`src/rtl/lcd_report_queue_ctrl_if.sv`:
```
// Request channel into the LCD report queue: valid/ready handshake plus the report fields.
// LCD_HEX_MODE_EN adds the per-request hex_mode bit.
interface lcd_report_queue_ctrl_if #(
  parameter int REG_W   = 4,
  parameter int VALUE_W = 16
);
  logic               req_valid;
  logic               req_ready;
  logic [2:0]         opcode;
  logic [REG_W-1:0]   reg_idx;
  logic [VALUE_W-1:0] value;
`ifdef LCD_HEX_MODE_EN
  logic               hex_mode;
`endif

  modport master (
    output req_valid, opcode, reg_idx, value,
`ifdef LCD_HEX_MODE_EN
    output hex_mode,
`endif
    input  req_ready
  );

  modport slave (
    input  req_valid, opcode, reg_idx, value,
`ifdef LCD_HEX_MODE_EN
    input  hex_mode,
`endif
    output req_ready
  );
endinterface

```
`src/rtl/lcd_report_queue_ctrl.sv`:
```
// HD44780 status-display driver: queues CPU reports and renders "OPCOD [RRRR]" / "+DDDDD".
// Optional LCD_HEX_MODE_EN: per-request hex_mode shows line 2 as "0x" plus raw hex digits.
module lcd_report_queue_ctrl #(
  parameter int VALUE_W    = 16,
  parameter int REG_W      = 4,
  parameter int FIFO_DEPTH = 4,
  parameter int EN_CYC     = 25,
  parameter int CMD_CYC    = 2500,
  parameter int CLR_CYC    = 100000,
  parameter int PWRUP_CYC  = 1000000
) (
  input  logic                     clk,
  input  logic                     reset_n,
  lcd_report_queue_ctrl_if.slave   req,
  output logic                     busy,
  output logic                     init_done,
  output logic                     overflow,
  output logic [7:0]               lcd_data,
  output logic                     lcd_rs,
  output logic                     lcd_rw,
  output logic                     lcd_en,
  output logic                     lcd_on,
  output logic                     lcd_blon
);
  localparam int AW   = $clog2(FIFO_DEPTH);
  localparam int M1   = (PWRUP_CYC > CLR_CYC) ? PWRUP_CYC : CLR_CYC;
  localparam int M2   = (CMD_CYC > EN_CYC) ? CMD_CYC : EN_CYC;
  localparam int MAXC = (M1 > M2) ? M1 : M2;
  localparam int CW   = $clog2(MAXC + 1);
  localparam int NH   = (VALUE_W + 3) / 4;
  localparam int L1_N = REG_W + 8;

  localparam logic [CW-1:0]    PWRUP_LAST = CW'(PWRUP_CYC - 1);
  localparam logic [CW-1:0]    EN_LAST    = CW'(EN_CYC);
  localparam logic [CW-1:0]    CMD_LAST   = CW'(CMD_CYC - 1);
  localparam logic [CW-1:0]    CLR_LAST   = CW'(CLR_CYC - 1);
  localparam logic [CW-1:0]    C1         = 1;
  localparam logic [VALUE_W:0] TEN        = 10;
  localparam logic [VALUE_W:0] ONE_X      = 1;

  typedef enum logic [2:0] {S_PWRUP, S_INIT, S_IDLE, S_CLR, S_L1, S_ADR2, S_L2} state_t;
  typedef enum logic [1:0] {P_SET, P_EN, P_WAIT} phase_t;

  typedef struct packed {
    logic [2:0]         op;
    logic [REG_W-1:0]   ri;
    logic [VALUE_W-1:0] val;
`ifdef LCD_HEX_MODE_EN
    logic               hex;
`endif
  } req_t;

  state_t state, state_n, after_st;
  phase_t phase, phase_n;
  logic [CW-1:0] cnt, cnt_n, wait_last;
  logic [4:0]    idx, idx_n;
  logic          en_n, rs_n, cur_rs, last_byte, pop;
  logic [7:0]    data_n, cur_byte;

  // ---------------- request FIFO ----------------
  req_t           mem [FIFO_DEPTH];
  req_t           wdata, head;
  logic [AW:0]    wptr, rptr;
  logic           empty, full, push;

  assign empty         = (wptr == rptr);
  assign full          = (wptr[AW] != rptr[AW]) && (wptr[AW-1:0] == rptr[AW-1:0]);
  assign push          = req.req_valid && !full;
  assign req.req_ready = !full;
  assign head          = mem[rptr[AW-1:0]];

  always_comb begin
    wdata     = '0;
    wdata.op  = req.opcode;
    wdata.ri  = req.reg_idx;
    wdata.val = req.value;
`ifdef LCD_HEX_MODE_EN
    wdata.hex = req.hex_mode;
`endif
  end

  always_ff @(posedge clk) begin
    if (push) mem[wptr[AW-1:0]] <= wdata;
  end

  always_ff @(posedge clk or negedge reset_n) begin
    if (!reset_n) begin
      wptr     <= '0;
      rptr     <= '0;
      overflow <= 1'b0;
    end else begin
      if (push) wptr <= wptr + 1'b1;
      if (pop)  rptr <= rptr + 1'b1;
      if (req.req_valid && full) overflow <= 1'b1;
    end
  end

  // ---------------- latched request + decimal converter ----------------
  logic [2:0]         op_q;
  logic [REG_W-1:0]   reg_q;
  logic [VALUE_W-1:0] val_q;
  logic               hex_q;
  logic [VALUE_W:0]   hext, hmag, conv_rem;
  logic [2:0]         conv_cnt;
  logic [4:0][3:0]    dig;

  // one extra bit so the most negative value still has a representable magnitude
  assign hext = {head.val[VALUE_W-1], head.val};
  assign hmag = head.val[VALUE_W-1] ? (~hext + ONE_X) : hext;

  always_ff @(posedge clk or negedge reset_n) begin
    if (!reset_n) begin
      op_q     <= '0;
      reg_q    <= '0;
      val_q    <= '0;
      hex_q    <= 1'b0;
      conv_rem <= '0;
      conv_cnt <= '0;
      dig      <= '0;
    end else if (pop) begin
      op_q     <= head.op;
      reg_q    <= head.ri;
      val_q    <= head.val;
`ifdef LCD_HEX_MODE_EN
      hex_q    <= head.hex;
      conv_cnt <= head.hex ? 3'd0 : 3'd5;
`else
      hex_q    <= 1'b0;
      conv_cnt <= 3'd5;
`endif
      conv_rem <= hmag;
    end else if (conv_cnt != 3'd0) begin
      // least significant digit first; after five steps dig[4] is the leading digit
      dig      <= {4'(conv_rem % TEN), dig[4:1]};
      conv_rem <= conv_rem / TEN;
      conv_cnt <= conv_cnt - 3'd1;
    end
  end

  function automatic logic [39:0] op_str(input logic [2:0] op);
    case (op)
      3'd0:    op_str = "LOAD ";
      3'd1:    op_str = "ADD  ";
      3'd2:    op_str = "ADDI ";
      3'd3:    op_str = "SUB  ";
      3'd4:    op_str = "SUBI ";
      3'd5:    op_str = "MUL  ";
      3'd6:    op_str = "CLEAR";
      default: op_str = "DPL  ";
    endcase
  endfunction

  // ---------------- byte selection for the current state/index ----------------
  logic [39:0]     opname;
`ifdef LCD_HEX_MODE_EN
  logic [NH*4-1:0] hex_raw;
  logic [3:0]      nib;
  assign hex_raw = (NH*4)'(val_q);
`endif
  assign opname = op_str(op_q);

  always_comb begin
    cur_byte  = 8'h00;
    cur_rs    = 1'b0;
    last_byte = 1'b0;
    after_st  = S_IDLE;
`ifdef LCD_HEX_MODE_EN
    nib       = 4'h0;
`endif
    case (state)
      S_INIT: begin
        case (idx)
          5'd0, 5'd1: cur_byte = 8'h38;
          5'd2:       cur_byte = 8'h0C;
          5'd3:       cur_byte = 8'h01;
          default:    cur_byte = 8'h06;
        endcase
        last_byte = (idx == 5'd4);
      end
      S_CLR: begin
        cur_byte  = 8'h01;
        last_byte = 1'b1;
        after_st  = S_L1;
      end
      S_L1: begin
        cur_rs    = 1'b1;
        last_byte = (idx == 5'(L1_N - 1));
        after_st  = S_ADR2;
        if (idx < 5'd5) begin
          for (int p = 0; p < 5; p++)
            if (idx == 5'(p)) cur_byte = opname[39-8*p -: 8];
        end else if (idx == 5'd5)          cur_byte = 8'h20;
        else if (idx == 5'd6)              cur_byte = 8'h5B;
        else if (idx == 5'(L1_N - 1))      cur_byte = 8'h5D;
        else begin
          for (int b = 0; b < REG_W; b++)
            if (idx == 5'(REG_W + 6 - b)) cur_byte = reg_q[b] ? 8'h31 : 8'h30;
        end
      end
      S_ADR2: begin
        cur_byte  = 8'hC0;
        last_byte = 1'b1;
        after_st  = (op_q == 3'd6) ? S_IDLE : S_L2;
      end
      S_L2: begin
        cur_rs = 1'b1;
        if (hex_q) begin
`ifdef LCD_HEX_MODE_EN
          last_byte = (idx == 5'(NH + 1));
          if (idx == 5'd0)      cur_byte = 8'h30;
          else if (idx == 5'd1) cur_byte = 8'h78;
          else begin
            for (int k = 0; k < NH; k++)
              if (idx == 5'(k + 2)) nib = hex_raw[(NH-1-k)*4 +: 4];
            cur_byte = (nib < 4'd10) ? {4'h3, nib} : (8'h37 + {4'h0, nib});
          end
`endif
        end else begin
          last_byte = (idx == 5'd5);
          if (idx == 5'd0) cur_byte = val_q[VALUE_W-1] ? 8'h2D : 8'h2B;
          else begin
            for (int k = 0; k < 5; k++)
              if (idx == 5'(k + 1)) cur_byte = {4'h3, dig[4-k]};
          end
        end
      end
      default: ;
    endcase
  end

  // ---------------- main FSM ----------------
  always_comb begin
    state_n   = state;
    phase_n   = phase;
    cnt_n     = cnt;
    idx_n     = idx;
    en_n      = lcd_en;
    data_n    = lcd_data;
    rs_n      = lcd_rs;
    pop       = 1'b0;
    wait_last = (lcd_data == 8'h01 && !lcd_rs) ? CLR_LAST : CMD_LAST;
    case (state)
      S_PWRUP: begin
        if (cnt == PWRUP_LAST) begin
          state_n = S_INIT;
          phase_n = P_SET;
          cnt_n   = '0;
          idx_n   = '0;
        end else cnt_n = cnt + C1;
      end
      S_IDLE: begin
        if (!empty) begin
          pop     = 1'b1;
          state_n = S_CLR;
          phase_n = P_SET;
          idx_n   = '0;
        end
      end
      default: begin
        case (phase)
          P_SET: begin
            data_n  = cur_byte;
            rs_n    = cur_rs;
            phase_n = P_EN;
            cnt_n   = '0;
          end
          // first P_EN cycle is the setup cycle with en still low
          P_EN: begin
            if (cnt == EN_LAST) begin
              en_n    = 1'b0;
              phase_n = P_WAIT;
              cnt_n   = '0;
            end else begin
              en_n  = 1'b1;
              cnt_n = cnt + C1;
            end
          end
          default: begin
            if (cnt == wait_last) begin
              phase_n = P_SET;
              cnt_n   = '0;
              if (last_byte) begin
                idx_n   = '0;
                state_n = after_st;
              end else idx_n = idx + 5'd1;
            end else cnt_n = cnt + C1;
          end
        endcase
      end
    endcase
  end

  always_ff @(posedge clk or negedge reset_n) begin
    if (!reset_n) begin
      state     <= S_PWRUP;
      phase     <= P_SET;
      cnt       <= '0;
      idx       <= '0;
      lcd_en    <= 1'b0;
      lcd_data  <= 8'h00;
      lcd_rs    <= 1'b0;
      init_done <= 1'b0;
    end else begin
      state    <= state_n;
      phase    <= phase_n;
      cnt      <= cnt_n;
      idx      <= idx_n;
      lcd_en   <= en_n;
      lcd_data <= data_n;
      lcd_rs   <= rs_n;
      if (state == S_INIT && state_n == S_IDLE) init_done <= 1'b1;
    end
  end

  assign busy     = (state != S_IDLE) || !empty;
  assign lcd_rw   = 1'b0;
  assign lcd_on   = 1'b1;
  assign lcd_blon = 1'b1;
endmodule
```
`src/flat_wrapper.sv`:
```
// flat-port wrapper written by rule: the top's interface ports become plain ports
module lcd_report_queue_ctrl_flat 
#(
  parameter int VALUE_W    = 16,
  parameter int REG_W      = 4,
  parameter int FIFO_DEPTH = 4,
  parameter int EN_CYC     = 25,
  parameter int CMD_CYC    = 2500,
  parameter int CLR_CYC    = 100000,
  parameter int PWRUP_CYC  = 1000000
)
  (clk, reset_n, busy, init_done, overflow, lcd_data, lcd_rs, lcd_rw, lcd_en, lcd_on, lcd_blon, req_req_valid, req_opcode, req_reg_idx, req_value, req_req_ready);
  lcd_report_queue_ctrl_if #(.REG_W(REG_W), .VALUE_W(VALUE_W)) req_i ();
  input  logic clk;
  input  logic reset_n;
  output logic busy;
  output logic init_done;
  output logic overflow;
  output logic [7:0] lcd_data;
  output logic lcd_rs;
  output logic lcd_rw;
  output logic lcd_en;
  output logic lcd_on;
  output logic lcd_blon;
  input wire logic [$bits(req_i.req_valid)-1:0] req_req_valid;
  input wire logic [$bits(req_i.opcode)-1:0] req_opcode;
  input wire logic [$bits(req_i.reg_idx)-1:0] req_reg_idx;
  input wire logic [$bits(req_i.value)-1:0] req_value;
  output wire logic [$bits(req_i.req_ready)-1:0] req_req_ready;
  assign req_i.req_valid = req_req_valid;
  assign req_i.opcode = req_opcode;
  assign req_i.reg_idx = req_reg_idx;
  assign req_i.value = req_value;
  assign req_req_ready = req_i.req_ready;
  lcd_report_queue_ctrl #(.VALUE_W(VALUE_W), .REG_W(REG_W), .FIFO_DEPTH(FIFO_DEPTH), .EN_CYC(EN_CYC), .CMD_CYC(CMD_CYC), .CLR_CYC(CLR_CYC), .PWRUP_CYC(PWRUP_CYC)) u_core (.clk(clk), .reset_n(reset_n), .req(req_i), .busy(busy), .init_done(init_done), .overflow(overflow), .lcd_data(lcd_data), .lcd_rs(lcd_rs), .lcd_rw(lcd_rw), .lcd_en(lcd_en), .lcd_on(lcd_on), .lcd_blon(lcd_blon));
endmodule
```
`config.mk`:
```
export PLATFORM = ihp-sg13g2
export DESIGN_NAME = lcd_report_queue_ctrl_flat
export DESIGN_NICKNAME = d
export VERILOG_FILES = /design/src/rtl/lcd_report_queue_ctrl_if.sv /design/src/rtl/lcd_report_queue_ctrl.sv /design/src/flat_wrapper.sv
export SDC_FILE = /design/constraint.sdc
export NUM_CORES = 1
export LEC_CHECK = 0
export BUFFER_PORTS_ARGS = -buffer_cell sg13g2_buf_2
export CAP_MARGIN = 25
export CORE_MARGIN = 30
export CORE_UTILIZATION = 50
export DETAILED_ROUTE_END_ITERATION = 10
export MAX_ROUTING_LAYER = Metal4
export PLACE_DENSITY = 0.74
export SLEW_MARGIN = 10
export SYNTH_ARGS = -nofsm -noshare
export SYNTH_HDL_FRONTEND = slang
export SYNTH_SLANG_ARGS = --single-unit
```
`constraint.sdc`:
```
create_clock -name clk -period 4 [get_ports clk]
set_clock_uncertainty 0.05 [all_clocks]
set_input_delay 0.4 -clock clk [delete_from_list [all_inputs] [get_ports clk]]
set_output_delay 0.4 -clock clk [all_outputs]
set_load 0.02 [all_outputs]
```
==> impl_metrics.json, run 1 <==
{
  "ff2ff_path_depth": 21,
  "drt_wl_total_mm": 34.9,
  "layout-drive-gt1-share": 0.0747,
  "holdPathEnd": "u_core.mem[1][10]",
  "pre_cts_ws_ns": 0.399,
  "setup_viol": 0,
  "insertion_delay_ns": 0.37,
  "h-tree-depth": 5,
  "cp-start-kind": "flop",
  "synth_comb_area_leader": "simple AND/OR/NAND/NOR gates",
  "yosysUniqueCellTypes": 40,
  "cts.sinks": 187,
  "routabilityCongestion": 0.597,
  "via_count": 9089,
  "wl_per_cell_um": 25.3,
  "max_freq_ghz": 0.273,
  "wl_metal3_mm": 15.4,
  "final-max-slew-violation-count": 0,
  "p_leak_nw": 1260,
  "slew-limit-headroom": 0.781,
  "grt_use_total": 0.0921,
  "synthesis.area_mm2": 0.0204,
  "peakVddDrop_mv": 4.00,
  "period_share": 0.915,
  "ctsResizeCount": 0,
  "wl_metal4_mm": 1.37,
  "r2r_end": "u_core.dig[17]",
  "final_cell_mix": "dfrbpq_1 (187), mux2_1 (118), o21ai_1 (117)",
  "drcViolationCount": 0,
  "syn_inst": 1203,
  "synthXorXnorAreaFrac": 0.0256,
  "coreArea_mm2": 0.0404,
  "min_path_type": "in2reg",
  "critPathKind": "reg2reg",
  "cpMaxStageDelayCell": "a221oi_1",
  "finalHoldViolCount": 0,
  "status": "finished, violations left",
  "hold_path_depth": 2,
  "dieHeight_um": 262,
  "period_needed_ns": 3.66,
  "hpwl_mm": 26.6,
  "syn_to_final_growth_pct": 10.8,
  "yosys.area_share.simple": 0.186,
  "grt_pass1_vias": 9083,
  "syn_area_per_cell_um2": 17.0,
  "start_util": 0.506,
  "drt-initial-drc-count": 642,
  "worst_slack_ns": 0.342,
  "violations": "max-fanout violations",
  "synth-seq-cells": 187,
  "overflow": 0,
  "r2r-start": "u_core.conv_rem[15]",
  "synth-main-ff-cell": "dfrbpq_1",
  "final_common_cell": "dfrbpq_1",
  "cts.path.max_buffers": 3,
  "end_kind": "flop",
  "via_per_inst": 6.60,
  "finalSetupTns_ns": 0,
  "synthMuxAreaShare": 0.146,
  "worst_pin_slew_ns": 0.550,
  "cts_root_buf": "buf_8",
  "antenna_found_initial": 0,
  "critical_path.most_common_cell": "buf_1",
  "min_from": "req_value[10]",
  "numCtsBuffers": 49,
  "nNetsFinal": 1401,
  "drv_fanout": 1,
  "grt_pass1_wl_mm": 56.7,
  "drtAntennaViolNets": 0,
  "synth_compound_area_frac": 0.130,
  "cp_data_required_time_ns": 4.18,
  "clkTransAtPathRegs_ns": 0.03,
  "die-area_mm2": 0.0687,
  "yosysSeqAreaShare": 0.449,
  "diodes": 0,
  "tap_cells": 0,
  "wl_metal2_mm": 18.1,
  "first_pass_iters": 5,
  "fillCellCount": 2082,
  "synth_warnings": 1,
  "die_x_um": 262,
  "critPathMaxFanout": 8,
  "multiInputGateArea_mm2": 0.00996,
  "final_core_util": 0.561,
  "cap_violations": 0,
  "fp-row-count": 53,
  "grt_max_degree": 17,
  "rsz0062_at_grt": "false",
  "cts_tree": "built",
  "max_stage_delay_ns": 0.30,
  "io_pins": 43,
  "port_buffers": 39,
  "worst_ep_arrival_time_ns": 3.84,
  "powerDensity_mw_per_mm2": 264,
  "cp_cell_sequence": "buf_2, buf_1, inv_1, nand3_1, nand2_1, a221oi_1, buf_1, buf_1, nor2b_1, a221oi_1, a22oi_1, buf_1, and2_1, a221oi_1, and2_2, buf_1, or3_1, nand4_1, a21o_1, or2_1, a221oi_1",
  "seq_area_mm2": 0.00916,
  "r2r_setup_slack_ns": 0.34
}
cell families after synthesis:
group	after synthesis
AO/OA/AOI/OAI	260
XOR/XNOR	36
buffers and inverters	149
flip-flops	187
multiplexers	140
other	2
AND/OR/NAND/NOR	429
state kept, by name (all words and copies together), names as in the netlist, 2 cells and up:
name,cells
u_core.mem,92
u_core.cnt,20
u_core.dig,20
u_core.conv_rem,16
u_core.lcd_data,8
u_core.idx,5
u_core.reg_q,4
u_core.conv_cnt,3
u_core.op_q,3
u_core.rptr,3
u_core.state,3
u_core.wptr,3
u_core.phase,2
worst max-delay path by stage:
| stage | depth (start not counted) | slack (ns) | startpoint | end |
|---|---|---|---|---|
| global route | 21 | 0.06 | u_core.conv_rem[15] | u_core.dig[17] |
| CTS | 20 | 0.41 | u_core.conv_rem[15] | u_core.dig[17] |
| global placement | 20 | 0.54 | u_core.conv_rem[15] | u_core.dig[17] |
| floorplan | 20 | 1.40 | u_core.conv_rem[13] | u_core.dig[17] |
| finish | 21 | 0.34 | u_core.conv_rem[15] | u_core.dig[17] |
| detailed placement | 20 | 0.40 | u_core.conv_rem[15] | u_core.dig[17] |
report_power, final:
part           switching (mW)  internal [mW]  total (mW)
clock network           0.574           1.19        1.77
registers               0.171           3.20        3.37
logic                   0.327          0.515       0.843
total                    1.07           4.90        5.98
per-stage QoR:
stage	area [µm²]	std cells	power [mW]	hold slack, ns
after floorplan	21100	1296	4.01	0.218
after global placement	21100	1321	4.20	0.230
after detailed placement	21100	1321	4.23	0.231
after CTS	22600	1375	6.01	0.159
after global routing	22600	1378	6.18	0.155
final	22600	1378	5.98	0.189
cell usage after synthesis, drive strengths merged (14+ instances only):
library cell	number	area [µm²]
mux2	118	2140
xor2	17	247
a21o	24	305
nand2	92	671
mux4	22	838
a22oi	30	325
dfrbpq	187	9160
nor2	110	809
inv	30	163
nand3b	14	178
buf	119	1130
nor4	15	185
nand2b	25	232
o21ai	117	1060
xnor2	19	276
nand3	40	363
a221oi	30	435
a21oi	59	535
and2	24	220
nor3	36	341
nor2b	21	201
nand4	20	218
cell type report:
cell class | instances | share of cell area
inverter | 30 | 0.00721
multi-input combinational | 865 | 0.440
timing repair buffer | 147 | 0.0504
tie | 95 | 0.0305
clock inverter | 5 | 0.00120
sequential | 187 | 0.405
clock buffer | 49 | 0.0664
repair_timing:
item / in CTS / in global routing
setup buffers: 0 / 3
hold buffers: 0 / 0
endpoints found under the setup margin: 0 / 1
critical path, delay by kind of cell, from the launching register on:
kind,cells,cell delay [ns]
compound gates,6,1.17
buf+inv,7,1.12
flops,1,0.25
simple gates,8,0.92
routing by layer:
layer	vias up	share of wire	global-route usage
Metal1	4671	-	-
Metal2	4107	0.52	0.167
Metal3	311	0.44	0.106
Metal4	0	0.039	0
Metal5	-	0	-
No activity file was read; power rests on OpenSTA's default activity.
==> run 2, diff against run 1 <==
--- a/config.mk
+++ b/config.mk
@@ -11,7 +11,7 @@
 export CORE_UTILIZATION = 50
 export DETAILED_ROUTE_END_ITERATION = 10
 export MAX_ROUTING_LAYER = Metal4
-export PLACE_DENSITY = 0.74
+export PLACE_DENSITY = 0.68
 export SLEW_MARGIN = 10
 export SYNTH_ARGS = -nofsm -noshare
 export SYNTH_HDL_FRONTEND = slang
==> impl_metrics.json, run 2 (same netlist as run 1, synthesis figures left out) <==
{
  "via_count": 8989,
  "wl_per_cell_um": 25.9,
  "setup_viol": 0,
  "peakVddDrop_mv": 6.13,
  "cts.path.max_buffers": 3,
  "grt_pass1_vias": 9207,
  "final_cell_mix": "dfrbpq_1 (187), mux2_1 (118), o21ai_1 (117)",
  "die-area_mm2": 0.0687,
  "cpMaxStageDelayCell": "a221oi_1",
  "antenna_found_initial": 0,
  "period_needed_ns": 3.63,
  "max_stage_delay_ns": 0.34,
  "status": "finished, violations left",
  "cp_top_family": "compound AO/OA/AOI/OAI gates",
  "min_path_type": "in2reg",
  "cts_root_buf": "buf_8",
  "grt_pass1_wl_mm": 57.6,
  "h-tree-depth": 5,
  "critPathLaunch": "u_core.conv_rem[15]",
  "rsz0062_at_grt": "false",
  "dieHeight_um": 262,
  "hold_path_depth": 2,
  "violations": "max-fanout violations",
  "routabilityCongestion": 0.604,
  "ctsHoldBuffers": 0,
  "cp_data_required_time_ns": 4.18,
  "drcViolationCount": 0,
  "layout-drive-gt1-share": 0.0757,
  "drtAntennaViolNets": 0,
  "hpwl_mm": 26.7,
  "finalSetupTns_ns": 0,
  "worst_ep_arrival_time_ns": 3.80,
  "clkTransAtPathRegs_ns": 0.03,
  "tap_cells": 0,
  "cts_tree": "built",
  "ff2ff_path_depth": 20,
  "grt_use_total": 0.0939,
  "final_common_cell": "dfrbpq_1",
  "p_leak_nw": 1250,
  "min_from": "req_req_valid",
  "port_buffers": 39,
  "coreArea_mm2": 0.0404,
  "max_freq_ghz": 0.276,
  "insertion_delay_ns": 0.38,
  "diodes": 0,
  "final-max-slew-violation-count": 0,
  "grt_max_degree": 17,
  "end_kind": "flop",
  "holdPathEnd": "u_core.overflow",
  "slew-limit-headroom": 0.782,
  "r2r_end": "u_core.dig[17]",
  "fp-row-count": 53,
  "worstPathBufferInverterCount": 6,
  "via_per_inst": 6.54,
  "drv_fanout": 1,
  "drt_wl_total_mm": 35.6,
  "io_pins": 43,
  "first_pass_iters": 4,
  "finalHoldViolCount": 0,
  "r2r-start": "u_core.conv_rem[15]",
  "powerDensity_mw_per_mm2": 264,
  "wl_metal2_mm": 18.7,
  "die_x_um": 262,
  "critPathKind": "reg2reg",
  "period_share": 0.907,
  "cp_cell_sequence": "buf_1, buf_1, inv_1, a21oi_1, a22oi_1, o21ai_1, buf_2, nor2_1, a221oi_1, a22oi_1, buf_2, xnor2_1, a221oi_1, and2_2, buf_1, or3_1, nand4_1, a21o_1, or2_1, a221oi_1",
  "wl_metal4_um": 738,
  "nNetsFinal": 1397,
  "ctsResizeCount": 0,
  "pre_cts_ws_ns": 0.258,
  "overflow": 0,
  "cap_violations": 0,
  "worst_slack_ns": 0.373,
  "start_util": 0.506,
  "cp-start-kind": "flop",
  "numCtsBuffers": 49,
  "r2r_setup_slack_ns": 0.37,
  "final_core_util": 0.560,
  "syn_to_final_growth_pct": 10.8,
  "worst_pin_slew_ns": 0.547,
  "wl_metal3_mm": 16.2,
  "largest_reg_flops": 92,
  "drt-initial-drc-count": 522,
  "cts.sinks": 187,
  "critPathMaxFanout": 8
}
run 2: timing repair:
action | CTS | global route
endpoints found under the hold margin | 0 | 0
endpoints found under the setup margin | 0 | 3
setup buffers | 0 | 4
run 2: power breakdown:
| part | switching [mW] | internal, mW | total [mW] |
|---|---|---|---|
| combinational | 0.321 | 0.515 | 0.836 |
| sequential | 0.169 | 3.20 | 3.37 |
| clock | 0.580 | 1.19 | 1.77 |
| total | 1.07 | 4.90 | 5.97 |
run 2: metal layers:
layer,GRT usage,share of wire,up-vias
Metal1,-,-,4657
Metal2,0.166,0.52,4147
Metal3,0.111,0.45,185
Metal4,0,0.021,0
Metal5,-,0,-
run 2: worst max-delay path by stage:
stage	end	slack [ns]	cells past startpoint
after floorplan	u_core.dig[17]	1.40	20
after global placement	u_core.dig[17]	0.40	19
after detailed placement	u_core.dig[17]	0.26	19
after CTS	u_core.dig[17]	0.24	19
after global routing	u_core.dig[17]	0.14	20
final	u_core.dig[17]	0.37	20
run 2: cell type report:
cell class	instances	area, µm²
repair buffers	143	1130
multi-input cells	865	9960
inverters	30	163
fillers	2149	17800
clock buffers	49	1500
tie cells	95	689
clock inverters	5	27.2
flip-flops and latches	187	9160
run 2: per-stage QoR:
step	hold slack, ns	area (µm²)	cells	power (mW)
global placement	0.224	21100	1316	4.19
CTS	0.153	22600	1370	6.01
floorplan	0.218	21100	1296	4.01
finish	0.188	22600	1374	5.97
detailed placement	0.227	21100	1316	4.23
global route	0.154	22600	1374	6.19
